$ cat src/rtl/phase2_vec_loader_pkg.sv
// Shared definitions for the phase2 vector loader: lane geometry, FSM state
// codes and the frame-length clamp.
package phase2_vec_loader_pkg;

    localparam int DW    = 8;
    localparam int N     = 8;
    localparam int N_bit = 3;

    localparam logic [N_bit:0] LEN_MAX = (N_bit + 1)'(N);
    localparam logic [N_bit:0] LEN_ONE = (N_bit + 1)'(1);

    localparam logic [2:0] ST_IDLE   = 3'd0;
    localparam logic [2:0] ST_LOAD_X = 3'd1;
    localparam logic [2:0] ST_LOAD_H = 3'd2;
    localparam logic [2:0] ST_LOAD_Y = 3'd3;
    localparam logic [2:0] ST_HOLD   = 3'd4;

    // A requested length of 0 or anything beyond N means a full vector.
    function automatic logic [N_bit:0] clamp_len(input logic [N_bit:0] c);
        if ((c == '0) || (c > LEN_MAX)) begin
            return LEN_MAX;
        end
        return c;
    endfunction

endpackage

$ cat src/rtl/phase2_vec_loader_if.sv
// Byte-in / vector-out bus of the phase2 vector loader.
// master = byte source and vector consumer, slave = the loader itself.
interface phase2_vec_loader_if;
    import phase2_vec_loader_pkg::*;

    logic                in_valid;
    logic                in_ready;
    logic [DW-1:0]       in_data;
    logic                out_valid;
    logic                out_ready;
    logic [DW*N-1:0]     x_col;
    logic [DW*N-1:0]     h;
    logic [DW*N-1:0]     y;
    logic [N_bit:0]      len;

    modport master (
        output in_valid, in_data, out_ready,
        input  in_ready, out_valid, x_col, h, y, len
    );

    modport slave (
        input  in_valid, in_data, out_ready,
        output in_ready, out_valid, x_col, h, y, len
    );

endinterface

$ cat src/rtl/phase2_vec_loader_lane_ctr.sv
// Lane index counter: clear beats load beats increment; increment wraps to 0
// once the last active lane (len-1) has been reached.
module phase2_vec_loader_lane_ctr
    import phase2_vec_loader_pkg::*;
(
    input  logic           clk,
    input  logic           resetn,
    input  logic           clr,
    input  logic           ld,
    input  logic [N_bit:0] ld_val,
    input  logic           inc,
    input  logic [N_bit:0] len,
    output logic [N_bit:0] cnt,
    output logic           tc
);

    logic [N_bit:0] cnt_q;
    logic [N_bit:0] cnt_d;

    assign tc  = (cnt_q == (len - LEN_ONE));
    assign cnt = cnt_q;

    // Next count: clear, load, or increment with wrap at the terminal lane.
    always_comb begin
        cnt_d = cnt_q;
        if (clr) begin
            cnt_d = '0;
        end else if (ld) begin
            cnt_d = ld_val;
        end else if (inc) begin
            cnt_d = tc ? '0 : (cnt_q + LEN_ONE);
        end
    end

    // Count register.
    always_ff @(posedge clk or negedge resetn) begin
        if (!resetn) begin
            cnt_q <= '0;
        end else begin
            cnt_q <= cnt_d;
        end
    end

endmodule

$ cat src/rtl/phase2_vec_loader.sv
// Packs a byte frame (len x bytes, len h bytes, len y bytes) into the x_col,
// h and y vectors and holds them with out_valid until the consumer takes them.
module phase2_vec_loader
    import phase2_vec_loader_pkg::*;
(
    input  logic           clk,
    input  logic           resetn,
    input  logic           flush,
    input  logic [N_bit:0] cfg_len,
    phase2_vec_loader_if.slave bus
);

    logic [2:0]      state_q, state_d;
    logic [N_bit:0]  len_q, len_d;
    logic [DW*N-1:0] x_q, x_d;
    logic [DW*N-1:0] h_q, h_d;
    logic [DW*N-1:0] y_q, y_d;
    logic            out_valid_q, out_valid_d;
    logic            in_ready_q, in_ready_d;

    logic            accept;
    logic [N_bit:0]  len_new;
    logic [N_bit:0]  lane_cnt;
    logic            lane_tc;
    logic            ctr_ld;
    logic            ctr_inc;
    logic [N_bit:0]  ctr_ld_val;
    logic [N-1:0]    lane_oh;
    logic [N-1:0]    we_x, we_h, we_y;

    assign accept  = bus.in_valid && in_ready_q;
    assign len_new = clamp_len(cfg_len);

    // A one-lane frame has no further x lanes, so the counter restarts at 0
    // for the h group instead of moving on to lane 1.
    assign ctr_ld     = accept && (state_q == ST_IDLE);
    assign ctr_ld_val = (len_new == LEN_ONE) ? '0 : LEN_ONE;
    assign ctr_inc    = accept && ((state_q == ST_LOAD_X) ||
                                   (state_q == ST_LOAD_H) ||
                                   (state_q == ST_LOAD_Y));

    phase2_vec_loader_lane_ctr u_lane_ctr (
        .clk    (clk),
        .resetn (resetn),
        .clr    (flush),
        .ld     (ctr_ld),
        .ld_val (ctr_ld_val),
        .inc    (ctr_inc),
        .len    (len_q),
        .cnt    (lane_cnt),
        .tc     (lane_tc)
    );

    // One-hot lane decode gated by the vector the current state is filling.
    // The first byte of a frame always lands in x lane 0.
    genvar gi;
    generate
        for (gi = 0; gi < N; gi++) begin : g_lane
            assign lane_oh[gi] = (lane_cnt == (N_bit + 1)'(gi));
            assign we_x[gi] = accept &&
                              (((state_q == ST_LOAD_X) && lane_oh[gi]) ||
                               ((state_q == ST_IDLE) && (gi == 0)));
            assign we_h[gi] = accept && (state_q == ST_LOAD_H) && lane_oh[gi];
            assign we_y[gi] = accept && (state_q == ST_LOAD_Y) && lane_oh[gi];
        end
    endgenerate

    // Next-state logic: flush wins; otherwise start/fill/advance/release.
    always_comb begin
        state_d     = state_q;
        len_d       = len_q;
        x_d         = x_q;
        h_d         = h_q;
        y_d         = y_q;
        out_valid_d = out_valid_q;
        if (flush) begin
            state_d     = ST_IDLE;
            len_d       = '0;
            x_d         = '0;
            h_d         = '0;
            y_d         = '0;
            out_valid_d = 1'b0;
        end else begin
            // New frame wipes the previous vectors so short frames read zero above len.
            if (ctr_ld) begin
                len_d = len_new;
                x_d   = '0;
                h_d   = '0;
                y_d   = '0;
            end
            for (int i = 0; i < N; i++) begin
                if (we_x[i]) x_d[DW*i +: DW] = bus.in_data;
                if (we_h[i]) h_d[DW*i +: DW] = bus.in_data;
                if (we_y[i]) y_d[DW*i +: DW] = bus.in_data;
            end
            case (state_q)
                ST_IDLE: begin
                    if (accept) state_d = (len_new == LEN_ONE) ? ST_LOAD_H : ST_LOAD_X;
                end
                ST_LOAD_X: begin
                    if (accept && lane_tc) state_d = ST_LOAD_H;
                end
                ST_LOAD_H: begin
                    if (accept && lane_tc) state_d = ST_LOAD_Y;
                end
                ST_LOAD_Y: begin
                    if (accept && lane_tc) begin
                        state_d     = ST_HOLD;
                        out_valid_d = 1'b1;
                    end
                end
                ST_HOLD: begin
                    if (bus.out_ready) begin
                        state_d     = ST_IDLE;
                        out_valid_d = 1'b0;
                    end
                end
                default: begin
                    state_d     = ST_IDLE;
                    out_valid_d = 1'b0;
                end
            endcase
        end
        in_ready_d = (state_d != ST_HOLD);
    end

    // State, vector and handshake registers.
    always_ff @(posedge clk or negedge resetn) begin
        if (!resetn) begin
            state_q     <= ST_IDLE;
            len_q       <= '0;
            x_q         <= '0;
            h_q         <= '0;
            y_q         <= '0;
            out_valid_q <= 1'b0;
            in_ready_q  <= 1'b1;
        end else begin
            state_q     <= state_d;
            len_q       <= len_d;
            x_q         <= x_d;
            h_q         <= h_d;
            y_q         <= y_d;
            out_valid_q <= out_valid_d;
            in_ready_q  <= in_ready_d;
        end
    end

    assign bus.in_ready  = in_ready_q;
    assign bus.out_valid = out_valid_q;
    assign bus.x_col     = x_q;
    assign bus.h         = h_q;
    assign bus.y         = y_q;
    assign bus.len       = len_q;

endmodule

$ cat src/flat_wrapper.sv
// flat-port wrapper written by rule: the top's interface ports become plain ports
module phase2_vec_loader_flat import phase2_vec_loader_pkg::*;
  (clk, resetn, flush, cfg_len, bus_in_valid, bus_in_data, bus_out_ready, bus_in_ready, bus_out_valid, bus_x_col, bus_h, bus_y, bus_len);
  phase2_vec_loader_if bus_i ();
  input  logic clk;
  input  logic resetn;
  input  logic flush;
  input  logic [N_bit:0] cfg_len;
  input wire logic [$bits(bus_i.in_valid)-1:0] bus_in_valid;
  input wire logic [$bits(bus_i.in_data)-1:0] bus_in_data;
  input wire logic [$bits(bus_i.out_ready)-1:0] bus_out_ready;
  output wire logic [$bits(bus_i.in_ready)-1:0] bus_in_ready;
  output wire logic [$bits(bus_i.out_valid)-1:0] bus_out_valid;
  output wire logic [$bits(bus_i.x_col)-1:0] bus_x_col;
  output wire logic [$bits(bus_i.h)-1:0] bus_h;
  output wire logic [$bits(bus_i.y)-1:0] bus_y;
  output wire logic [$bits(bus_i.len)-1:0] bus_len;
  assign bus_i.in_valid = bus_in_valid;
  assign bus_i.in_data = bus_in_data;
  assign bus_i.out_ready = bus_out_ready;
  assign bus_in_ready = bus_i.in_ready;
  assign bus_out_valid = bus_i.out_valid;
  assign bus_x_col = bus_i.x_col;
  assign bus_h = bus_i.h;
  assign bus_y = bus_i.y;
  assign bus_len = bus_i.len;
  phase2_vec_loader u_core (.clk(clk), .resetn(resetn), .flush(flush), .cfg_len(cfg_len), .bus(bus_i));
endmodule
$ cat config.mk
export PLATFORM = asap7
export DESIGN_NAME = phase2_vec_loader_flat
export DESIGN_NICKNAME = d
export VERILOG_FILES = /design/src/rtl/phase2_vec_loader_pkg.sv /design/src/rtl/phase2_vec_loader_if.sv /design/src/rtl/phase2_vec_loader_lane_ctr.sv /design/src/rtl/phase2_vec_loader.sv /design/src/flat_wrapper.sv
export SDC_FILE = /design/constraint.sdc
export NUM_CORES = 1
export LEC_CHECK = 0
export BUFFER_PORTS_ARGS = -buffer_cell BUFx2_ASAP7_75t_R
export CAP_MARGIN = 20
export CORE_MARGIN = 1
export CORE_UTILIZATION = 27
export CORNER = WC
export DETAILED_ROUTE_END_ITERATION = 7
export HOLD_SLACK_MARGIN = 5.0
export PLACE_DENSITY = 0.47
export SYNTH_ARGS = -nofsm -noshare
export SYNTH_HDL_FRONTEND = slang
export SYNTH_SLANG_ARGS = --single-unit
$ cat constraint.sdc
# times in ps, capacitances in fF
create_clock -name clk -period 540 [get_ports clk]
set_clock_uncertainty 15 [all_clocks]
set_input_delay 54 -clock clk [delete_from_list [all_inputs] [get_ports clk]]
set_output_delay 54 -clock clk [all_outputs]
set_load 0.5 [all_outputs]
$ cat asap7_excerpts/config.mk
# Some lines of asap7/config.mk
# The design's config.mk overrides what is set with ?=.
export DONT_USE_CELLS          = *x1p*_ASAP7* *xp*_ASAP7*
export DONT_USE_CELLS          += SDF* ICG*
export MIN_ROUTING_LAYER       ?= M2
export MIN_CLK_ROUTING_LAYER   ?= M4
export MAX_ROUTING_LAYER       ?= M7
$ cat asap7_excerpts/tech.lef
# Some lines of asap7/lef/asap7_tech_1x_201209.lef
LAYER M1
  TYPE ROUTING ;
  DIRECTION VERTICAL ;
  PITCH 0.036 ;
  WIDTH 0.018 ;
END M1
LAYER M2
  TYPE ROUTING ;
  DIRECTION HORIZONTAL ;
  WIDTH 0.018 ;
  PITCH 0.045 0.036 ;
END M2
LAYER M3
  TYPE ROUTING ;
  DIRECTION VERTICAL ;
  PITCH 0.036 ;
  WIDTH 0.018 ;
END M3
LAYER M4
  TYPE ROUTING ;
  DIRECTION HORIZONTAL ;
  PITCH 0.048 ;
  WIDTH 0.024 ;
END M4
LAYER M5
  TYPE ROUTING ;
  DIRECTION VERTICAL ;
  PITCH 0.048 ;
  WIDTH 0.024 ;
END M5
LAYER M6
  TYPE ROUTING ;
  DIRECTION HORIZONTAL ;
  PITCH 0.064 ;
  WIDTH 0.032 ;
END M6
LAYER M7
  TYPE ROUTING ;
  DIRECTION VERTICAL ;
  PITCH 0.064 ;
  WIDTH 0.032 ;
  TYPE ROUTING ;
  DIRECTION VERTICAL ;
END M7
# Some lines of asap7/lef/asap7sc7p5t_28_R_1x_220121a.lef
SITE asap7sc7p5t
  CLASS CORE ;
  SIZE 0.054 BY 0.270 ;
END asap7sc7p5t
$ cat asap7_excerpts/setRC.tcl
# Some lines of asap7/setRC.tcl
# Resistance in kohm and capacitance in fF, per um of wire. Final timing uses extracted values instead.
set_layer_rc -layer M2 -resistance 4.62311E-02 -capacitance 1.84542E-01
set_layer_rc -layer M3 -resistance 3.63251E-02 -capacitance 1.53955E-01
set_layer_rc -layer M4 -resistance 2.03083E-02 -capacitance 1.89434E-01
set_layer_rc -layer M5 -resistance 1.93005E-02 -capacitance 1.71593E-01
set_layer_rc -layer M6 -resistance 1.18619E-02 -capacitance 1.76146E-01
set_layer_rc -layer M7 -resistance 1.25311E-02 -capacitance 1.47030E-01
set_wire_rc -signal -resistance 3.23151E-02 -capacitance 1.73323E-01
set_wire_rc -clock -resistance 5.13971E-02 -capacitance 1.44549E-01
$ cat asap7_excerpts/cells.lib
/* Parts of the Liberty data used for synthesis and timing (excerpt, values as in the source). It
   holds, for a selection of cell families, the type with the most total area after synthesis. It
   also covers part of the worst setup path after synthesis. Delay tables are given for some arcs of
   that path, cut to the rows and columns near its slews and loads. Of an arc's conditions, only
   those that set its delay on the path are kept. The other tables are samples, cut to their first
   index points. All files have the units and conditions of the first. Other cells, attributes and
   tables are omitted. */
/* asap7/lib/NLDM/asap7sc7p5t_INVBUF_RVT_SS_nldm_220122.lib.gz */
library (asap7sc7p5t_INVBUF_RVT_SS_nldm_211120) {
  delay_model : table_lookup;
  capacitive_load_unit (1,ff);
  leakage_power_unit : "1pW";
  time_unit : "1ps";
  voltage_unit : "1V";
  nom_temperature : 100;
  nom_voltage : 0.63;
  operating_conditions (PVT_0P63V_100C) {
    process : 1;
    temperature : 100;
    voltage : 0.63;
  }
  lu_table_template (delay_template_7x7_x1) {
    variable_1 : input_net_transition;
    variable_2 : total_output_net_capacitance;
  }
  cell (BUFx3_ASAP7_75t_R) {
    area : 0.08748;
    pin (Y) {
      direction : output;
      function : "A";
      timing () {
        related_pin : "A";
        timing_sense : positive_unate;
        timing_type : combinational;
        cell_fall (delay_template_7x7_x1) {
          index_1 ("20, 40, 80");
          index_2 ("1.44, 2.88, 5.76");
          values ( \
            "30.0864, 33.4763, 39.1304", \
            "37.0392, 40.4033, 46.0787", \
            "47.6339, 51.3206, 57.2445" \
          );
        }
      }
    }
    pin (A) {
      direction : input;
      capacitance : 0.587707;
    }
  }
  cell (INVx1_ASAP7_75t_R) {
    area : 0.04374;
    leakage_power () {
      value : 707.158;
    }
    pin (Y) {
      direction : output;
      function : "!A";
    }
    pin (A) {
      direction : input;
      capacitance : 0.578766;
    }
  }
}
/* asap7/lib/NLDM/asap7sc7p5t_OA_RVT_SS_nldm_211120.lib.gz */
library (asap7sc7p5t_OA_RVT_SS_nldm_211120) {
  lu_table_template (delay_template_7x7_x1) {
    variable_1 : input_net_transition;
    variable_2 : total_output_net_capacitance;
  }
  power_lut_template (power_template_7x7_x1) {
    variable_1 : input_transition_time;
    variable_2 : total_output_net_capacitance;
  }
  cell (OA211x2_ASAP7_75t_R) {
    area : 0.11664;
    pin (Y) {
      direction : output;
      function : "(A1 * B * C) + (A2 * B * C)";
      timing () {
        related_pin : "B";
        timing_sense : positive_unate;
        timing_type : combinational;
        when : "(A1 * A2 * C)";
        cell_fall (delay_template_7x7_x1) {
          index_1 ("10, 20");
          index_2 ("1.44, 2.88");
          values ( \
            "54.3689, 60.5942", \
            "57.5715, 63.7942" \
          );
        }
      }
    }
    pin (A1) {
      direction : input;
      capacitance : 0.452518;
    }
    pin (A2) {
      direction : input;
      capacitance : 0.481403;
    }
    pin (B) {
      direction : input;
      capacitance : 0.364942;
    }
    pin (C) {
      direction : input;
      capacitance : 0.375156;
    }
  }
  cell (OAI22x1_ASAP7_75t_R) {
    area : 0.1458;
    leakage_power () {
      value : 2409.13;
    }
    pin (Y) {
      direction : output;
      function : "(!A1 * !A2) + (!B1 * !B2)";
      internal_power () {
        related_pin : "B2";
        when : "(!A1 * A2 * !B1)";
        rise_power (power_template_7x7_x1) {
          index_1 ("5, 10, 20");
          index_2 ("0.72, 1.44, 2.88");
          values ( \
            "0.296394, 0.297333, 0.29817", \
            "0.29278, 0.29326, 0.295297", \
            "0.289758, 0.288734, 0.292128" \
          );
        }
      }
    }
    pin (A1) {
      direction : input;
      capacitance : 0.986373;
    }
    pin (A2) {
      direction : input;
      capacitance : 1.12479;
    }
    pin (B1) {
      direction : input;
      capacitance : 0.900174;
    }
    pin (B2) {
      direction : input;
      capacitance : 1.03847;
    }
  }
}
/* asap7/lib/NLDM/asap7sc7p5t_SEQ_RVT_SS_nldm_220123.lib */
library (asap7sc7p5t_SEQ_RVT_SS_nldm_220123) {
  lu_table_template (delay_template_7x7) {
    variable_1 : input_net_transition;
    variable_2 : total_output_net_capacitance;
  }
  power_lut_template (passive_power_template_7x1) {
    variable_1 : input_transition_time;
  }
  cell (DFFASRHQNx1_ASAP7_75t_R) {
    area : 0.37908;
    leakage_power () {
      value : 4004.39;
    }
    pin (QN) {
      direction : output;
      function : "IQN";
      timing () {
        related_pin : "CLK";
        timing_sense : non_unate;
        timing_type : rising_edge;
        cell_fall (delay_template_7x7) {
          index_1 ("5, 10");
          index_2 ("0.72, 1.44");
          values ( \
            "80.3453, 89.6984", \
            "82.1774, 91.5516" \
          );
        }
      }
    }
    pin (CLK) {
      direction : input;
      capacitance : 0.433982;
      internal_power () {
        when : "(!D * !RESETN * !SETN * !QN)";
        rise_power (passive_power_template_7x1) {
          index_1 ("5, 10");
          values ( \
            "0.212268, 0.210696" \
          );
        }
      }
    }
    pin (D) {
      direction : input;
      capacitance : 0.527811;
    }
    pin (RESETN) {
      direction : input;
      capacitance : 0.704025;
    }
    pin (SETN) {
      direction : input;
      capacitance : 1.02641;
    }
    ff (IQN,IQNN) {
      clear : "!SETN";
      clocked_on : "CLK";
      next_state : "!D";
      preset : "!RESETN";
    }
  }
}
/* asap7/lib/NLDM/asap7sc7p5t_SIMPLE_RVT_SS_nldm_211120.lib.gz */
library (asap7sc7p5t_SIMPLE_RVT_SS_nldm_211120) {
  lu_table_template (delay_template_7x7_x1) {
    variable_1 : input_net_transition;
    variable_2 : total_output_net_capacitance;
  }
  cell (OR5x1_ASAP7_75t_R) {
    area : 0.11664;
    pin (Y) {
      direction : output;
      function : "(A) + (B) + (C) + (D) + (E)";
      timing () {
        related_pin : "B";
        timing_sense : positive_unate;
        timing_type : combinational;
        cell_fall (delay_template_7x7_x1) {
          index_1 ("5, 10, 20");
          index_2 ("0.72, 1.44, 2.88");
          values ( \
            "63.3531, 70.4435, 81.6111", \
            "64.3206, 71.3741, 82.5929", \
            "66.0854, 73.1558, 84.3325" \
          );
        }
      }
    }
    pin (A) {
      direction : input;
      capacitance : 0.483058;
    }
    pin (B) {
      direction : input;
      capacitance : 0.434739;
    }
    pin (C) {
      direction : input;
      capacitance : 0.433194;
    }
    pin (D) {
      direction : input;
      capacitance : 0.434474;
    }
    pin (E) {
      direction : input;
      capacitance : 0.47167;
    }
  }
  cell (XOR2x2_ASAP7_75t_R) {
    area : 0.16038;
    pin (Y) {
      direction : output;
      function : "(A * !B) + (!A * B)";
      timing () {
        related_pin : "B";
        timing_sense : negative_unate;
        timing_type : combinational;
        when : "A";
        cell_rise (delay_template_7x7_x1) {
          index_1 ("20, 40, 80");
          index_2 ("1.44, 2.88");
          values ( \
            "53.2917, 59.2748", \
            "59.9333, 65.8999", \
            "69.838, 75.7896" \
          );
        }
      }
    }
    pin (A) {
      direction : input;
      capacitance : 0.847255;
    }
    pin (B) {
      direction : input;
      capacitance : 0.901156;
    }
  }
}
# == The excerpt's cells in the synthesized netlist ==
# synth_cells_by_type
cell_type,n,total_area_um2
DFFASRHQNx1,205,77.711
OAI22x1,192,27.994
INVx1,209,9.142
BUFx3,16,1.400
OR5x1,4,0.467
OA211x2,3,0.350
XOR2x2,2,0.321
other types (31),163,17.948
total,794,135.332

# == Cell delays on the worst setup path before layout ==
# Ideal clock, no wire load.
# synth_launch
kind,reg-to-reg
launch_clk_at_ps,0.0
# synth_path_arcs
cell_type,pins,edge_in_out,input_transition_ps,fanout,output_load_fF,arc_delay_ps,t_out_ps
DFFASRHQNx1,CLK to QN,rise to fall,0.0,1,0.59,76.8,76.8
BUFx3,A to Y,fall to fall,33.2,6,4.66,41.6,118.4
XOR2x2,B to Y,fall to rise,23.2,1,0.86,51.9,170.3
XNOR2x2,B to Y,rise to fall,16.1,1,0.36,50.6,220.9
OA211x2,B to Y,fall to fall,13.5,1,1.12,54.1,275.0
BUFx6f,A to Y,fall to fall,22.9,10,6.10,33.5,308.5
OR5x1,B to Y,fall to fall,17.7,1,1.13,69.7,378.2
NAND3x1,B to Y,fall to rise,30.9,1,0.53,25.3,403.5
# synth_capture
arrival_time_ps,403.5
required_time_ps,486.5
setup_slack_ps,83.0

==> out/metrics.yaml <==
status: "complete, no violations"
fin_crit_sh: 0.922
antenna_left: 0
synth-main-ff-cell: "DFFASRHQNx1"
antenna_cells: 0
setup_viol: 0
rsz0062_at_grt: "no"
gp_congestion: 0.545
layout_common_cells: "BUFx2, INVx1, DFFASRHQNx1, TIEHIx1, OAI22x1"
yosys_warnings: 1
end_kind: "flip-flop"
fin_cells: 1404
async_flop_share: 1.00
initialDrtViolationCount: 257
grt_max_degree: 69
detail_route.first_pass.iterations: 4
r2r_slack_ps: 42
die_area_um2: 595
hold_violations: 0
p_total_uw: 572
synth_area_leaders: "DFFASRHQNx1, OAI22x1, INVx1"
worstPathArrival_ps: 582
synth.avg_cell_area_um2: 0.170
final_common_cell: "BUFx2"
syn_area_um2: 135
io_buffers: 214
dpl_cell_area_um2: 163
critPathKind: "flip-flop to flip-flop"
ir_worst_vdd_mv: 1.86
core_area_um2: 495
grt_pass1_vias: 8481
cp-endpoint: "u_core.bus.y[3]$_DFFE_PN0P_"
viasPerCell: 6.82
reg2reg_to: "u_core.bus.y[3]$_DFFE_PN0P_"
drv_slew: 0
postSynthCellCount: 794
holdWs_ps: 14.4
cts_tree: "done"
worst_setup_path_start_kind: "flip-flop"
yosys.area.top_type: "DFFASRHQNx1"
cts-htree-levels: 1
wl_m4_um: 283
post-route-drc-count: 0
total_leakage_power_nw: 1810
critPathMaxFanout: 11
fin_tns_setup_ps: 0
r2r-start: "u_core.u_lane_ctr.cnt[1]$_DFFE_PN0P_"
grtUsageTotal: 0.0756
required_ps: 625
grt-ovfl-total: 0
worstMarginPinSlew_ps: 221
final_nets: 1251
clk_latency_ps: 115
clk_pin_slew_ps: 21
fmax_mhz: 2010
vias: 9573
ioPinCount: 215
std_cell_rows: 82
wl_um: 3810
crit_start: "u_core.u_lane_ctr.cnt[1]$_DFFE_PN0P_"
dp_hpwl_um: 2640
synth.distinct_cells: 38
cts_buffers: 14
pre_cts_ws_ps: 49.6
cts_sinks: 205
start_util: 0.273
fin_util: 0.343
drv_cap: 0
final_layout_size_suffix_gt1_frac: 0.285
clock-root-buffer: "BUFx8"
clockBufferDepth: 3
wl_per_cell_um: 2.72
synth_seq_cells: 205
fillers: 2444
syn_to_final_growth_pct: 25.5
grt_pass1_wl_um: 5490
synth_top_area_share: 0.574
maxSlewHeadroom: 0.311
routed-wl-m3_um: 1860
die_h_um: 24.4
cellPowerDensity_nw_per_um2: 3370
min_path_type: "input pin to flip-flop"
m2_length_um: 1530
stdcell_area_um2: 170
post-route-min-period_ps: 498
yosysSeqAreaShare: 0.574
place_inst: 1364
die_width_um: 24.4
r2r_cells: 6
setup_ws_ps: 42.2
kinds of logic (layout without fill, tap and decap cells):
family,count (synthesis),in the layout,share of synthesized area
compound gates,215,215,0.227
other cells,1,205,0.000323
xor+xnor,6,6,0.00722
buf+inv,268,510,0.110
flops,205,205,0.574
simple gates,99,99,0.0809
repair_timing:
| action | in CTS | in global routing |
|---|---|---|
| setup buffers | 0 | 0 |
| hold endpoints to repair | 76 | 0 |
| hold buffers | 18 | 0 |
critical path, cell delays in order (launching register included):
cell and delay [ps]:
DFFASRHQNx1 124, BUFx2 73, AND4x1 77, INVx1 26, OR2x2 72, NAND2x2 63
OAI22x1 28
state kept, by name, indices dropped and copies added, names as in the netlist:
| register | flops |
|---|---|
| u_core.bus.h | 64 |
| u_core.bus.x_col | 64 |
| u_core.bus.y | 64 |
| u_core.bus.len | 4 |
| u_core.u_lane_ctr.cnt | 4 |
| u_core.state_q | 3 |
| u_core.bus.in_ready | 1 |
| u_core.bus.out_valid | 1 |
how the worst min path moves through the flow:
stage | to | cells after the start | from
global route | u_core.bus.out_valid$_DFFE_PN0P_ | 5 | bus_out_ready
global placement | u_core.bus.x_col[53]$_DFFE_PN0P_ | 1 | u_core.bus.x_col[53]$_DFFE_PN0P_
detailed placement | u_core.bus.x_col[26]$_DFFE_PN0P_ | 1 | u_core.bus.x_col[26]$_DFFE_PN0P_
finish | u_core.bus.out_valid$_DFFE_PN0P_ | 5 | bus_out_ready
CTS | u_core.bus.out_valid$_DFFE_PN0P_ | 5 | bus_out_ready
floorplan | u_core.bus.in_ready$_DFF_PN1_ | 0 | resetn
power breakdown:
group          total, mW  internal [mW]  leakage [nW]  switching [mW]
registers          0.202          0.198           371         0.00308
clock network      0.289          0.166           118           0.124
logic             0.0808         0.0201          1320          0.0593
synth_stat cells (2+ instances only):
master,count
NAND2x2,23
OR2x4,2
AND3x1,5
AOI211x1,2
OA211x2,3
OAI22x1,192
OR2x2,10
INVx1,209
OA21x2,4
AO22x1,5
OR4x1,17
DFFASRHQNx1,205
OR3x1,7
NAND2x1,19
BUFx6f,17
AOI21x1,2
NOR2x1,3
BUFx3,16
XOR2x2,2
AO21x1,5
BUFx2,23
OR5x1,4
XNOR2x2,3
INVx2,2
cell type report:
cell class,count,area [µm²],area share
tap,164,4.78,0.0281
multi-input combinational,320,42.7,0.251
inverter,212,9.35,0.0550
sequential,205,77.7,0.457
timing repair buffer,276,20.8,0.123
clock buffer,21,5.47,0.0322
tie,205,8.97,0.0528
clock inverter,1,0.0875,0.000515
metal layers:
metal  vias up  part of all wire  global-route usage
M1        3281                 -                   -
M2        5616              0.40               0.183
M3         540              0.49               0.152
M4         136             0.074              0.0182
M5           0             0.037              0.0166
M6           0                 0                   0
M7           -                 0                   0
No activity file was read; power rests on OpenSTA's default activity.
